<file path="config.mk">
export PLATFORM = ihp-sg13g2
export DESIGN_NAME = mem_arbiter_flat
export DESIGN_NICKNAME = d
export VERILOG_FILES = /design/src/rtl/mem_arbiter_if.sv /design/src/rtl/mem_arbiter.sv /design/src/flat_wrapper.sv
export SDC_FILE = /design/constraint.sdc
export NUM_CORES = 1
export LEC_CHECK = 0
export BUFFER_PORTS_ARGS = -buffer_cell sg13g2_buf_4
export CAP_MARGIN = 20
export CORE_ASPECT_RATIO = 0.7
export CORE_MARGIN = 20
export CORE_UTILIZATION = 50
export DETAILED_ROUTE_END_ITERATION = 6
export PLACE_DENSITY_LB_ADDON = 0.08
export SKIP_LAST_GASP = 1
export SYNTH_ARGS = -nofsm -noshare
export SYNTH_HDL_FRONTEND = slang
export SYNTH_SLANG_ARGS = --single-unit
export TNS_END_PERCENT = 1
</file>
<file path="constraint.sdc">
create_clock -name clk -period 1.7 [get_ports clk]
set_input_delay 0 -clock clk [delete_from_list [all_inputs] [get_ports clk]]
set_output_delay 0 -clock clk [all_outputs]
set_load 0.01 [all_outputs]
</file>
<file path="src/rtl/mem_arbiter_if.sv">
// Requester-side and memory-side signals of the shared data-memory arbiter.
// The slave modport is the arbiter's view; master is the environment's view.
interface mem_arbiter_if #(
   parameter int unsigned NUM_REQ = 4
);
   logic [NUM_REQ-1:0]   req;
   logic [NUM_REQ-1:0]   we;
   logic [NUM_REQ-1:0]   lock;
   logic [NUM_REQ*8-1:0] addr;
   logic [NUM_REQ*8-1:0] wdata;
   logic [NUM_REQ-1:0]   gnt;
   logic [NUM_REQ-1:0]   done;
   logic [7:0]           rdata;
   logic                 mem_read_enable;
   logic                 mem_write_enable;
   logic [7:0]           mem_address;
   logic [7:0]           mem_data;
   logic [7:0]           mem_out;

   modport slave (
      input  req, we, lock, addr, wdata, mem_out,
      output gnt, done, rdata, mem_read_enable, mem_write_enable, mem_address, mem_data
   );

   modport master (
      output req, we, lock, addr, wdata, mem_out,
      input  gnt, done, rdata, mem_read_enable, mem_write_enable, mem_address, mem_data
   );
endinterface

</file>
<file path="src/rtl/mem_arbiter.sv">
// Round-robin arbiter with burst-limited lock, sharing one data-memory port.
// Each transfer runs IDLE -> ACCESS -> WAIT (MEM_LATENCY cycles) -> DONE.
module mem_arbiter #(
   parameter int unsigned NUM_REQ     = 4,
   parameter int unsigned MEM_LATENCY = 1,
   parameter int unsigned MAX_BURST   = 4
) (
   input logic          clk,
   input logic          reset,
   mem_arbiter_if.slave bus
);
   localparam int unsigned IW = $clog2(NUM_REQ);
   localparam int unsigned CW = IW + 1;
   localparam int unsigned BW = $clog2(MAX_BURST + 1);
   localparam logic [CW-1:0] NumReqW   = CW'(NUM_REQ);
   localparam logic [BW-1:0] MaxBurstW = BW'(MAX_BURST);
   localparam logic [3:0]    LatW      = 4'(MEM_LATENCY);

   localparam logic [1:0] StIdle   = 2'd0;
   localparam logic [1:0] StAccess = 2'd1;
   localparam logic [1:0] StWait   = 2'd2;
   localparam logic [1:0] StDone   = 2'd3;

   logic [1:0]         state_q, state_d;
   logic [IW-1:0]      rr_last_q, rr_last_d;
   logic [IW-1:0]      win_q, win_d;
   logic               we_q, we_d;
   logic [7:0]         addr_q, addr_d;
   logic [7:0]         wdata_q, wdata_d;
   logic [NUM_REQ-1:0] gnt_q, gnt_d;
   logic [7:0]         rdata_q, rdata_d;
   logic [3:0]         cnt_q, cnt_d;
   logic [BW-1:0]      burst_q, burst_d;
   logic               lock_valid_q, lock_valid_d;
   logic [IW-1:0]      lock_owner_q, lock_owner_d;

   logic               rr_found;
   logic [IW-1:0]      rr_idx;
   logic [CW-1:0]      cand;
   logic               pick_valid;
   logic [IW-1:0]      pick_idx;

   // Scan from rr_last+1 upward, wrapping at NUM_REQ (which need not be a power of two).
   always_comb begin
      rr_found = 1'b0;
      rr_idx   = '0;
      cand     = '0;
      for (int unsigned k = 1; k <= NUM_REQ; k++) begin
         cand = CW'(rr_last_q) + CW'(k);
         if (cand >= NumReqW) cand = cand - NumReqW;
         if (!rr_found && bus.req[cand[IW-1:0]]) begin
            rr_found = 1'b1;
            rr_idx   = cand[IW-1:0];
         end
      end
   end

   always_comb begin
      state_d      = state_q;
      rr_last_d    = rr_last_q;
      win_d        = win_q;
      we_d         = we_q;
      addr_d       = addr_q;
      wdata_d      = wdata_q;
      gnt_d        = gnt_q;
      rdata_d      = rdata_q;
      cnt_d        = cnt_q;
      burst_d      = burst_q;
      lock_valid_d = lock_valid_q;
      lock_owner_d = lock_owner_q;
      pick_valid   = 1'b0;
      pick_idx     = '0;

      case (state_q)
         StIdle: begin
            // burst_q counts every grant of the current streak, including the first one.
            if (lock_valid_q && bus.req[lock_owner_q] && (burst_q < MaxBurstW)) begin
               pick_valid = 1'b1;
               pick_idx   = lock_owner_q;
               burst_d    = burst_q + BW'(1);
            end else begin
               lock_valid_d = 1'b0;
               burst_d      = '0;
               if (rr_found) begin
                  pick_valid = 1'b1;
                  pick_idx   = rr_idx;
                  burst_d    = BW'(1);
               end
            end
            if (pick_valid) begin
               win_d     = pick_idx;
               we_d      = bus.we[pick_idx];
               addr_d    = bus.addr[{pick_idx, 3'b000} +: 8];
               wdata_d   = bus.wdata[{pick_idx, 3'b000} +: 8];
               gnt_d     = NUM_REQ'(1) << pick_idx;
               rr_last_d = pick_idx;
               state_d   = StAccess;
            end else begin
               gnt_d = '0;
            end
         end
         StAccess: begin
            cnt_d   = LatW;
            state_d = (MEM_LATENCY > 0) ? StWait : StDone;
         end
         StWait: begin
            if (cnt_q <= 4'd1) begin
               state_d = StDone;
            end else begin
               cnt_d = cnt_q - 4'd1;
            end
         end
         StDone: begin
            if (!we_q) rdata_d = bus.mem_out;
            lock_valid_d = bus.lock[win_q];
            lock_owner_d = win_q;
            gnt_d        = '0;
            state_d      = StIdle;
         end
         default: state_d = StIdle;
      endcase
   end

   always_ff @(posedge clk) begin
      if (reset) begin
         state_q      <= StIdle;
         rr_last_q    <= IW'(NUM_REQ - 1);
         win_q        <= '0;
         we_q         <= 1'b0;
         addr_q       <= '0;
         wdata_q      <= '0;
         gnt_q        <= '0;
         rdata_q      <= '0;
         cnt_q        <= '0;
         burst_q      <= '0;
         lock_valid_q <= 1'b0;
         lock_owner_q <= '0;
      end else begin
         state_q      <= state_d;
         rr_last_q    <= rr_last_d;
         win_q        <= win_d;
         we_q         <= we_d;
         addr_q       <= addr_d;
         wdata_q      <= wdata_d;
         gnt_q        <= gnt_d;
         rdata_q      <= rdata_d;
         cnt_q        <= cnt_d;
         burst_q      <= burst_d;
         lock_valid_q <= lock_valid_d;
         lock_owner_q <= lock_owner_d;
      end
   end

   assign bus.gnt              = gnt_q;
   assign bus.done             = (state_q == StDone) ? (NUM_REQ'(1) << win_q) : '0;
   assign bus.rdata            = rdata_q;
   assign bus.mem_read_enable  = (state_q == StAccess) && !we_q;
   assign bus.mem_write_enable = (state_q == StAccess) && we_q;
   assign bus.mem_address      = addr_q;
   assign bus.mem_data         = wdata_q;
endmodule

</file>
<file path="src/flat_wrapper.sv">
// flat-port wrapper written by rule: the top's interface ports become plain ports
module mem_arbiter_flat 
#(
   parameter int unsigned NUM_REQ     = 4,
   parameter int unsigned MEM_LATENCY = 1,
   parameter int unsigned MAX_BURST   = 4
)
  (clk, reset, bus_req, bus_we, bus_lock, bus_addr, bus_wdata, bus_mem_out, bus_gnt, bus_done, bus_rdata, bus_mem_read_enable, bus_mem_write_enable, bus_mem_address, bus_mem_data);
  mem_arbiter_if #(.NUM_REQ(NUM_REQ)) bus_i ();
  input logic clk;
  input logic reset;
  input wire logic [$bits(bus_i.req)-1:0] bus_req;
  input wire logic [$bits(bus_i.we)-1:0] bus_we;
  input wire logic [$bits(bus_i.lock)-1:0] bus_lock;
  input wire logic [$bits(bus_i.addr)-1:0] bus_addr;
  input wire logic [$bits(bus_i.wdata)-1:0] bus_wdata;
  input wire logic [$bits(bus_i.mem_out)-1:0] bus_mem_out;
  output wire logic [$bits(bus_i.gnt)-1:0] bus_gnt;
  output wire logic [$bits(bus_i.done)-1:0] bus_done;
  output wire logic [$bits(bus_i.rdata)-1:0] bus_rdata;
  output wire logic [$bits(bus_i.mem_read_enable)-1:0] bus_mem_read_enable;
  output wire logic [$bits(bus_i.mem_write_enable)-1:0] bus_mem_write_enable;
  output wire logic [$bits(bus_i.mem_address)-1:0] bus_mem_address;
  output wire logic [$bits(bus_i.mem_data)-1:0] bus_mem_data;
  assign bus_i.req = bus_req;
  assign bus_i.we = bus_we;
  assign bus_i.lock = bus_lock;
  assign bus_i.addr = bus_addr;
  assign bus_i.wdata = bus_wdata;
  assign bus_i.mem_out = bus_mem_out;
  assign bus_gnt = bus_i.gnt;
  assign bus_done = bus_i.done;
  assign bus_rdata = bus_i.rdata;
  assign bus_mem_read_enable = bus_i.mem_read_enable;
  assign bus_mem_write_enable = bus_i.mem_write_enable;
  assign bus_mem_address = bus_i.mem_address;
  assign bus_mem_data = bus_i.mem_data;
  mem_arbiter #(.NUM_REQ(NUM_REQ), .MEM_LATENCY(MEM_LATENCY), .MAX_BURST(MAX_BURST)) u_core (.clk(clk), .reset(reset), .bus(bus_i));
endmodule
</file>
# ---- Yosys cells after proc, flatten, opt, wreduce, memory -nomap -nowiden
# Index checks and enable logic that the tools add are counted.
dict set report op_classes {
  addsub 10
  magnitude_cmp 13
  eq_ne 7
  n_shift 4
  n_mux 44
  bitwise 1
  reduce_logical 19
}
# op count
set op_table {}
lappend op_table {{$shiftx A32 B6 Y8} 2}
lappend op_table {{$mux W2} 13}
lappend op_table {{$lt A2 B3 Y1 const B} 7}
lappend op_table {{$mux W1} 16}
lappend op_table {{$pmux W4 S2} 2}
lappend op_table {{$bmux W1 S2} 7}
lappend op_table {{$ge A3 B3 Y1 const B} 4}
lappend op_table {{$mux W4} 3}
lappend op_table {{$reduce_and A2 Y1} 5}
lappend op_table {{$pmux W2 S4} 1}
lappend op_table {{$shl A1 B2 Y4 const A} 2}
lappend op_table {{$sub A2 B1 Y2 const B} 4}
lappend op_table {{$logic_and A1 B1 Y1} 7}
lappend op_table {{$add A2 B2 Y3 const B} 2}
lappend op_table {{$eq A2 B2 Y1 const B} 2}
lappend op_table {{$le A4 B1 Y1 const B} 1}
lappend op_table {{$logic_not A1 Y1} 4}
lappend op_table {{$ne A2 B1 Y1 const B} 2}
lappend op_table {{$ne A2 B2 Y1 const B} 2}
lappend op_table {{$reduce_bool A2 Y1} 2}
lappend op_table {{$sub A4 B1 Y4 const B} 1}
lappend op_table {{$add A2 B1 Y3 const B} 1}
lappend op_table {{$add A2 B3 Y3 const B} 1}
lappend op_table {{$add A3 B1 Y3 const B} 1}
lappend op_table {{other kinds (6)} 6}
dict set report word_totals {
  regBits 45
  input_bits 86
  output_inout_bits 34
  elab_cells 110
}

# ---- Depth between registers and ports, before layout
# Gate-level depths: netlist (run 1).
dict set report depth {
  ltp_word 21
  ltp_mapped 8
  depth_no_buf 6
}

# ---- Worst setup path after synthesis (run 1)
# No wires, ideal clock.
dict set report synth_timing {
  path_type {reg-to-reg}
  start {reg u_core.lock_owner_q[0]}
  end {reg u_core.addr_q[4], in the netlist u_core.bus.mem_address[4]}
  setup_time_ps 119
  arrival_time_ps 1169
  required_ps 1581
  slack_ps 412
  path_stages_with_launch 9
  path_buffers 2
  period_less_slack_ps 1288
  cell_sequence {dfrbpq_1 -> mux2_1 -> nand3b_1 -> nand2_2 -> mux2_1 -> buf_8 -> buf_16 -> mux4_1 -> a21o_1}
}
dict set report synth_via {
  elab_chain_cells 7
  elab_cells_between_ends 10
  cone_classes {shift: 1; mux: 6; reduce/logical: 3}
}
# item line
set synth_rtl {}
lappend synth_rtl {{start: declaration} mem_arbiter.sv:35} ;# logic [IW-1:0] lock_owner_q, lock_owner_d;
lappend synth_rtl {{start signal: assignment} mem_arbiter.sv:150} ;# lock_owner_q <= lock_owner_d;
lappend synth_rtl {{$bmux W1 S2} mem_arbiter.sv:77} ;# if (lock_valid_q && bus.req[lock_owner_q] && (burst_q < MaxBurstW)) begin
lappend synth_rtl {{$mux W1 (not written as such)} mem_arbiter.sv:77}
lappend synth_rtl {{$logic_and A1 B1 Y1 (2 in a row)} mem_arbiter.sv:77}
lappend synth_rtl {{$mux W2 / $mux W1 (equally long branches)} mem_arbiter.sv:77}
lappend synth_rtl {{$mux W2 / $mux W1 (equally long branches)} mem_arbiter.sv:74} ;# case (state_q)
lappend synth_rtl {{$shiftx A32 B6 Y8 / $reduce_and A2 Y1 (equally long branches)} n/a}
lappend synth_rtl {{end signal: assignment} mem_arbiter.sv:143} ;# addr_q <= addr_d;
lappend synth_rtl {{end: declaration} mem_arbiter.sv:28} ;# logic [7:0] addr_q, addr_d;
# Parallel ways exist; a longest one is shown, timed or not. The select of a mux whose other input is x is not followed.
# A chain may end at the register's enable or synchronous reset.

# ---- Worst setup path after layout (run 1)
# Ends and elaborated chain as after synthesis.

==> impl_metrics.tcl, run 1 <==
set metrics [dict create \
    status "finished clean" \
    gp_congestion 0.534 \
    core_um2 8820 \
    worstMarginPinSlew_ns 0.354 \
    clk_path_buf_depth 2 \
    worstHoldPathType "in -> reg" \
    synth.mux.area_fraction_pct 16.2 \
    busiest_layer "Metal2" \
    clk_latency_ns 0.23 \
    crit_path_end_kind "register" \
    final_nets 522 \
    wl_per_cell_um 28.4 \
    drcViolationCount 0 \
    grt_pass1_vias 2574 \
    yosys.area_share.xor_xnor_pct 0.302 \
    worst-path-buf-inv 1 \
    synth_comb_area_leader "simple AND/OR/NAND/NOR gates" \
    yosysUniqueCellTypes 29 \
    grt_overflow_total 0 \
    antenna_found_initial 0 \
    cap_violations 0 \
    groute.layer.metal3.usage_pct 13.5 \
    cp.required_ns 1.82 \
    clock-root-buffer "buf_4" \
    ys_seq_elements 45 \
    grt_max_degree 9 \
    setup_viol 0 \
    cts-buffers-inserted 9 \
    initial_core_util_pct 54.5 \
    yosys_warnings 1 \
    stdcell_area_um2 7020 \
    cts.repair.resized 0 \
    die_height_um 122 \
    drv_fanout 0 \
    reg2reg_slack_ns 0.16 \
    grtUsagemetal4_pct 0 \
    max_stage_delay_ns 0.26 \
    r2r_cells 7 \
    cts_tree "done" \
    critPathLaunch "u_core.lock_owner_q[0]" \
    metal2_usage_pct 23.0 \
    yosys.area_share.simple_pct 18.2 \
    timing.final.hold_violations 0 \
    worst_path_max_delay_cell "mux2_1" \
    ant_nets 0 \
    period_share_pct 90.3 \
    crit_path_frequent_cell "mux2_1" \
    die_w_um 157 \
    synthToLayoutAreaGrowth_pct 46.2 \
    relSlewSlack_pct 85.9 \
    syn_inst 252 \
    clkSinkCount 45 \
    p_leak_nw 171 \
    power_density_nw_per_um2 387 \
    path_class "reg -> reg" \
    ctsHtreeMaxLevel 3 \
    postPlaceCellArea_um2 6730 \
    grt_usage_pct 8.80 \
    vias_per_cell 5.52 \
    final_cell_mix "buf_4 (129), dfrbpq_1 (45), tiehi (45), nand2_1 (30), a21oi_1 (22)" \
    crit_fanout 8 \
    place_hpwl_mm 10.3 \
    cp.depth 7 \
    crit_end "u_core.bus.mem_address[4]" \
    clk_pin_slew_ns 0.05 \
    first_pass_iters 4 \
    vias 2414 \
    path_cells "mux2_1 > nand3_1 > nand2_2 > mux2_1 > buf_4 > mux4_1 > a21o_1" \
    crit_family "multiplexers" \
    synth-compound-area-share_pct 12.7 \
    final_max_slew_viol_count 0 \
    taps 0 \
    cts_setup_buffers 0 \
    timing.rr.start "u_core.lock_owner_q[0]" \
    r2r-end "u_core.bus.mem_address[4]" \
    syn_area_per_cell_um2 19.1 \
    grt_first_pass_wirelength_mm 18.5 \
    totalPowerFinal_mw 2.72 \
    holdWs_ns 0.131 \
    cts_hold_buf 9 \
    syn-cell-area_um2 4800 \
    rsz0062_at_grt "false" \
    drt_iter0_drc 121 \
    worstPathArrival_ns 1.65 \
    fin_setup_tns_ns 0 \
    wirelength_mm 12.4 \
    ir_drop_mv 3.96 \
    row_count 20 \
    antennaDiodeCount 0 \
    worstSetupStartpointType "register" \
    die_area_um2 19200 \
    max_freq_ghz 0.651 \
    port_buffers 119 \
    seq_area_frac_synth_pct 45.9 \
    min_period_ns 1.54 \
    final_common_cell "buf_4" \
    fin_worst_skew_ns 0.00479 \
    io_pins 120 \
    drive_gt1_share_pct 31.6 \
]
stage by stage:
| step | cells | utilization, % | setup slack [ns] |
|---|---|---|---|
| CTS | 437 | 79.7 | 0.180 |
| global route | 437 | 79.7 | 0.0590 |
| global placement | 416 | 76.3 | 0.263 |
| detailed placement | 416 | 76.3 | 0.192 |
| floorplan | 296 | - | 0.412 |
| finish | 437 | 79.7 | 0.165 |
final cells by class:
cell class | instances | area (µm²)
tie cells | 45 | 327
fillers | 367 | 1790
inverters | 8 | 43.5
multi-input cells | 182 | 2270
flip-flops and latches | 45 | 2200
repair buffers | 145 | 2030
clock buffers | 9 | 131
clock inverters | 3 | 16.3
sequential cells by signal (all words and copies together) (netlist names):
name                    cells
u_core.lock_valid_q         1
u_core.burst_q              3
u_core.lock_owner_q         2
u_core.state_q              2
u_core.win_q                2
u_core.we_q                 1
u_core.bus.gnt              4
u_core.cnt_q                4
u_core.bus.mem_data         8
u_core.rr_last_q            2
u_core.bus.mem_address      8
u_core.bus.rdata            8
how the worst min path moves through the flow:
stage / startpoint / end / slack (ns) / cells past startpoint
after global placement: reset / u_core.bus.gnt[0] / 0.16 / 2
after global routing: bus_addr[8] / u_core.bus.mem_address[0] / 0.12 / 3
after floorplan: bus_mem_out[0] / u_core.bus.rdata[0] / 0.11 / 2
final: bus_wdata[9] / u_core.bus.mem_data[1] / 0.13 / 3
after CTS: bus_wdata[9] / u_core.bus.mem_data[1] / 0.12 / 3
after detailed placement: reset / u_core.bus.gnt[0] / 0.16 / 2
worst register-to-register path, stage delays in order, from the launching register on:
cell,delay [ns]
dfrbpq_1,0.23
mux2_1,0.18
nand3_1,0.08
nand2_2,0.11
mux2_1,0.26
buf_4,0.20
mux4_1,0.25
a21o_1,0.11
synthesized netlist by cell type:
library cell | instances | area, µm²
or2_1 | 2 | 18.1
nand2_1 | 30 | 218
buf_8 | 7 | 165
nand4_1 | 2 | 21.8
a21o_1 | 19 | 241
nor2_2 | 3 | 32.7
a22oi_1 | 4 | 43.4
or3_1 | 1 | 12.7
nor4_1 | 1 | 10.9
nor2_1 | 13 | 94.3
dfrbpq_1 | 45 | 2200
nor2b_1 | 7 | 63.5
nor3_1 | 7 | 63.5
o21ai_1 | 9 | 81.6
a221oi_1 | 3 | 43.5
inv_1 | 8 | 43.5
and2_1 | 21 | 191
a21oi_1 | 22 | 200
buf_1 | 7 | 50.8
nand3_1 | 5 | 45.4
buf_4 | 1 | 14.5
xor2_1 | 1 | 14.5
mux2_1 | 5 | 90.7
tiehi | 1 | 7.26
buf_16 | 1 | 45.4
nand2_2 | 1 | 10.9
nand2b_1 | 3 | 27.2
nand3b_1 | 5 | 63.5
mux4_1 | 18 | 686
layer usage:
layer | part of all wire, % | routed length (µm) | up-vias
Metal1 | - | - | 1279
Metal2 | 54 | 6770 | 1099
Metal3 | 44 | 5440 | 36
Metal4 | 1.7 | 214 | 0
Metal5 | 0 | 0 | -
power breakdown:
group	total (mW)	switching [mW]	internal (mW)
registers	1.61	0.0499	1.56
logic	0.670	0.257	0.413
clock network	0.440	0.240	0.200
cells by family after synthesis:
family                 count (synthesis)
flip-flops                            45
multiplexers                          23
AND/OR/NAND/NOR                      101
buffers and inverters                 24
XOR/XNOR                               1
AO/OA/AOI/OAI                         57
other                                  1
Note: power is estimated with default switching activity, not from simulation.
==> run 2, diff against run 1 <==
PLACE_DENSITY = 0.81   (was unset)
PLACE_DENSITY_LB_ADDON = unset   (was 0.08)
==> run 2 against run 1 <==
First-iteration DRC count up 32%. Hold slack got worse by 0.0034 ns. Register-to-register slack hardly changed. Final cell count grew 0.46%. Total power is essentially flat.
==> impl_metrics.tcl, run 2 (synthesized netlist as in run 1, its figures left out) <==
set metrics [dict create \
    metal3_length_mm 5.20 \
    timing.final.hold_violations 0 \
    period_share_pct 90.5 \
    worstPathArrival_ns 1.66 \
    first_pass_iters 4 \
    p_leak_nw 168 \
    setup_viol 0 \
    min_period_ns 1.54 \
    final_common_cell "buf_4" \
    place_hpwl_mm 10.3 \
    max_freq_ghz 0.650 \
    synthToLayoutAreaGrowth_pct 46.4 \
    grt_overflow_total 0 \
    dr.max_layer_used "Metal4" \
    vias 2384 \
    row_count 20 \
    clk_pin_slew_ns 0.05 \
    holdWs_ns 0.127 \
    port_buffers 119 \
    drcViolationCount 0 \
    die_height_um 122 \
    clk_latency_ns 0.23 \
    status "finished clean" \
    cp.required_ns 1.82 \
    fin_worst_skew_ns 0.00464 \
    drv_fanout 0 \
    ant_nets 0 \
    reg2reg_slack_ns 0.16 \
    grt_pass1_vias 2623 \
    core_um2 8820 \
    drt_iter0_drc 160 \
    wl_metal4_um 149 \
    wl_per_cell_um 27.9 \
    gp_congestion 0.572 \
    cap_violations 0 \
    antennaDiodeCount 0 \
    ctsHtreeMaxLevel 3 \
    path_class "reg -> reg" \
    r2r-end "u_core.bus.mem_data[0]" \
    ir_drop_mv 4.25 \
    grt_usage_pct 8.83 \
    wl_metal2_mm 6.88 \
    worstMarginPinSlew_ns 0.312 \
    cts.repair.resized 0 \
    whs_path_depth 3 \
    timing.rr.start "u_core.lock_owner_q[0]" \
    holdPathEnd "u_core.bus.mem_data[5]" \
    grt_max_degree 9 \
    clk_path_buf_depth 2 \
    hp-start "bus_wdata[21]" \
    cts_tree "done" \
    rsz0062_at_grt "false" \
    cts-buffers-inserted 9 \
    final_cell_mix "buf_4 (129), dfrbpq_1 (45), tiehi (45), nand2_1 (30), a21oi_1 (22)" \
    totalPowerFinal_mw 2.72 \
    worstHoldPathType "in -> reg" \
    worstSetupStartpointType "register" \
    relSlewSlack_pct 87.6 \
    r2r_cells 7 \
    grt_first_pass_wirelength_mm 18.4 \
    power_density_nw_per_um2 386 \
    crit_path_end_kind "register" \
    final_nets 524 \
    crit_fanout 6 \
    initial_core_util_pct 54.5 \
    drive_gt1_share_pct 30.8 \
    antenna_found_initial 0 \
    die_area_um2 19200 \
    die_w_um 157 \
    final_max_slew_viol_count 0 \
    clkSinkCount 45 \
    fin_setup_tns_ns 0 \
    vias_per_cell 5.43 \
    io_pins 120 \
    wirelength_mm 12.2 \
    clock-root-buffer "buf_4" \
    taps 0 \
]
==> run 2: cell count changes in the layout (fill, tap and decap cells not counted) <==
cell   before  now
buf_1      11   16
buf_2       4    1
==> run 2: stage by stage <==
stage | instance area [µm²] | setup WS, ns | utilization, % | cells
after floorplan | 5120 | 0.412 | - | 296
after detailed placement | 6740 | 0.170 | 76.4 | 418
final | 7030 | 0.161 | 79.8 | 439
after global routing | 7030 | 0.0710 | 79.8 | 439
after CTS | 7030 | 0.156 | 79.8 | 439
after global placement | 6740 | 0.219 | 76.4 | 418
==> run 2: layout make-up <==
class                   count  area, µm²
inverters                   8       43.5
flip-flops and latches     45       2200
clock inverters             3       16.3
multi-input cells         182       2270
repair buffers            147       2040
fillers                   374       1790
clock buffers               9        131
tie cells                  45        327
==> run 2: worst max path at each step <==
stage                           start                         to  slack (ns)  cells after the start
2_1_floorplan  u_core.lock_owner_q[0]  u_core.bus.mem_address[4]        0.41                      8
3_3_place_gp   u_core.lock_owner_q[0]     u_core.bus.mem_data[3]        0.22                      7
3_5_place_dp   u_core.lock_owner_q[0]     u_core.bus.mem_data[0]        0.17                      7
4_1_cts        u_core.lock_owner_q[0]     u_core.bus.mem_data[0]        0.16                      7
5_1_grt        u_core.lock_owner_q[0]     u_core.bus.mem_data[0]        0.07                      7
6_report       u_core.lock_owner_q[0]     u_core.bus.mem_data[0]        0.16                      7
==> run 2: repair_timing <==
item,in CTS,in global routing
hold buffers,9,0
endpoints found under the hold margin,13,0
setup buffers,0,0
==> run 2: power by group <==
group	switching [mW]	total [mW]	internal [mW]
Sequential	0.0510	1.61	1.56
Combinational	0.255	0.668	0.413
Clock	0.239	0.439	0.200
==> run 2: per-layer routing <==
layer   vias up  GRT usage [%]
Metal1     1277              -
Metal2     1071           22.9
Metal3       36           13.6
Metal4        0              0
Metal5        -              0
==> run 2: critical path, cell delays in order, from the launching register on <==
cell and delay [ns]:
dfrbpq_1 0.22, mux2_1 0.18, nand3b_1 0.08, nand2_2 0.10, mux2_1 0.25, buf_2 0.20
mux4_1 0.26, a21o_1 0.12
==> run 3, diff against run 2 <==
==> constraint.sdc (replaced) <==
create_clock -name clk -period 1.7 [get_ports clk]
set_input_delay 0.34 -clock clk [delete_from_list [all_inputs] [get_ports clk]]
set_output_delay 0.34 -clock clk [all_outputs]
set_load 0.01 [all_outputs]
==> run 3 against run 2 <==
Utilization down 1.6 points. Largest cell class unchanged. Clock skew grew 0.0024 ns. Final cell count shrank 1.8%. Sequential share of layout area rose by 0.63 points. Sequential cell count is the same. Maximum frequency rose by 3.8%. Register-to-register slack improved by 0.06 ns. Die area is the same. Critical endpoint unchanged. Via count down 5.0%. Design area fell by 2.0%. Total power decreased by 0.79%.
==> impl_metrics.tcl, run 3 (synthesized netlist as in run 1, its figures left out) <==
set metrics [dict create \
    fillers 373 \
    vias 2264 \
    max_freq_ghz 0.675 \
    cts_tree "done" \
    cts_hold_buf 0 \
    register_area_um2 2200 \
    worstHoldPathType "in -> reg" \
    status "finished clean" \
    holdWs_ns 0.271 \
    first_pass_iters 4 \
    final_nets 516 \
    pre_cts_slack_ns 0.0829 \
    final_common_cell "buf_4" \
    final_max_slew_viol_count 0 \
    cts.repair.resized 0 \
    setup_viol 0 \
    ir_drop_mv 5.27 \
    place_hpwl_mm 9.97 \
    row_count 20 \
    clk_path_buf_depth 2 \
    rsz0062_at_grt "false" \
    worstMarginPinSlew_ns 0.316 \
    cp.required_ns 1.82 \
    timing.rr.start "u_core.lock_owner_q[0]" \
    hp-start "reset" \
    path_class "reg -> reg" \
    die_area_um2 19200 \
    grt_overflow_total 0 \
    crit_path_end_kind "register" \
    setup_ws_ns 0.218 \
    die_w_um 157 \
    timing.final.hold_violations 0 \
    grt_usage_pct 8.31 \
    grt_max_degree 9 \
    period_share_pct 87.2 \
    ctsHtreeMaxLevel 3 \
    postLayoutCoreUtil_pct 78.2 \
    drt_iter0_drc 114 \
    clock-root-buffer "buf_4" \
    synthToLayoutAreaGrowth_pct 43.5 \
    clkSinkCount 45 \
    cts_setup_buffers 0 \
    stdcell_count 431 \
    port_buffers 119 \
    core_um2 8820 \
    clk_latency_ns 0.23 \
    stdcell_area_um2 6890 \
    drive_gt1_share_pct 31.6 \
    wl_per_cell_um 27.1 \
    die_height_um 122 \
    ant_nets 0 \
    final_cell_mix "buf_4 (129), dfrbpq_1 (45), tiehi (45), nand2_1 (30), a21oi_1 (22)" \
    grt_pass1_vias 2533 \
    gp_congestion 0.571 \
    clk_pin_slew_ns 0.05 \
    initial_core_util_pct 54.5 \
    drv_fanout 0 \
    crit_fanout 7 \
    cts-buffers-inserted 9 \
    taps 0 \
    dp.cells 419 \
    worstPathArrival_ns 1.60 \
    relSlewSlack_pct 87.4 \
    drcViolationCount 0 \
    postPlaceCellArea_um2 6750 \
    cap_violations 0 \
    totalPowerFinal_mw 2.69 \
    p_leak_nw 176 \
    multi_input_area_um2 2270 \
    critPathLaunch "u_core.lock_owner_q[0]" \
    grt_first_pass_wirelength_mm 17.3 \
    worstSetupStartpointType "register" \
    fin_worst_skew_ns 0.00705 \
    antenna_found_initial 0 \
    vias_per_cell 5.25 \
    power_density_nw_per_um2 391 \
    io_pins 120 \
    antennaDiodeCount 0 \
    fin_setup_tns_ns 0 \
    min_period_ns 1.48 \
    wirelength_mm 11.7 \
]
## run 3: path summary, 6_finish.rpt
| path | end | slack (ns) | cells past startpoint |
|---|---|---|---|
| max | u_core.bus.mem_data[0] | 0.22 | 8 |
| min | u_core.cnt_q[1] | 0.27 | 2 |
| max reg2reg | u_core.bus.mem_data[0] | 0.22 | 8 |
| min reg2reg | u_core.bus.gnt[0] | 0.30 | 2 |
## run 3: cell type report
class / count / share of cell area [%]
Clock buffer: 9 / 1.89
Clock inverter: 3 / 0.237
Inverter: 8 / 0.632
Multi-Input combinational cell: 182 / 33.0
Sequential cell: 45 / 32.0
Tie cell: 45 / 4.74
Timing Repair Buffer: 139 / 27.6
## run 3: layer usage
| layer | wire [µm] | GRT usage [%] |
|---|---|---|
| Metal2 | 6330 | 21.2 |
| Metal5 | 0 | 0 |
| Metal4 | 92 | 0 |
| Metal3 | 5240 | 13.1 |
## run 3: critical path: stages, from the launching register on
cell      delay, ns
dfrbpq_1       0.23
mux2_1         0.18
nand3b_1       0.08
nand2_1        0.06
o21ai_1        0.15
buf_2          0.22
buf_2          0.17
mux4_1         0.15
a21o_1         0.12
## run 3: power by group
group,switching (mW),internal [mW],total [mW]
sequential,0.0515,1.56,1.61
combinational,0.248,0.404,0.653
clock,0.233,0.200,0.432
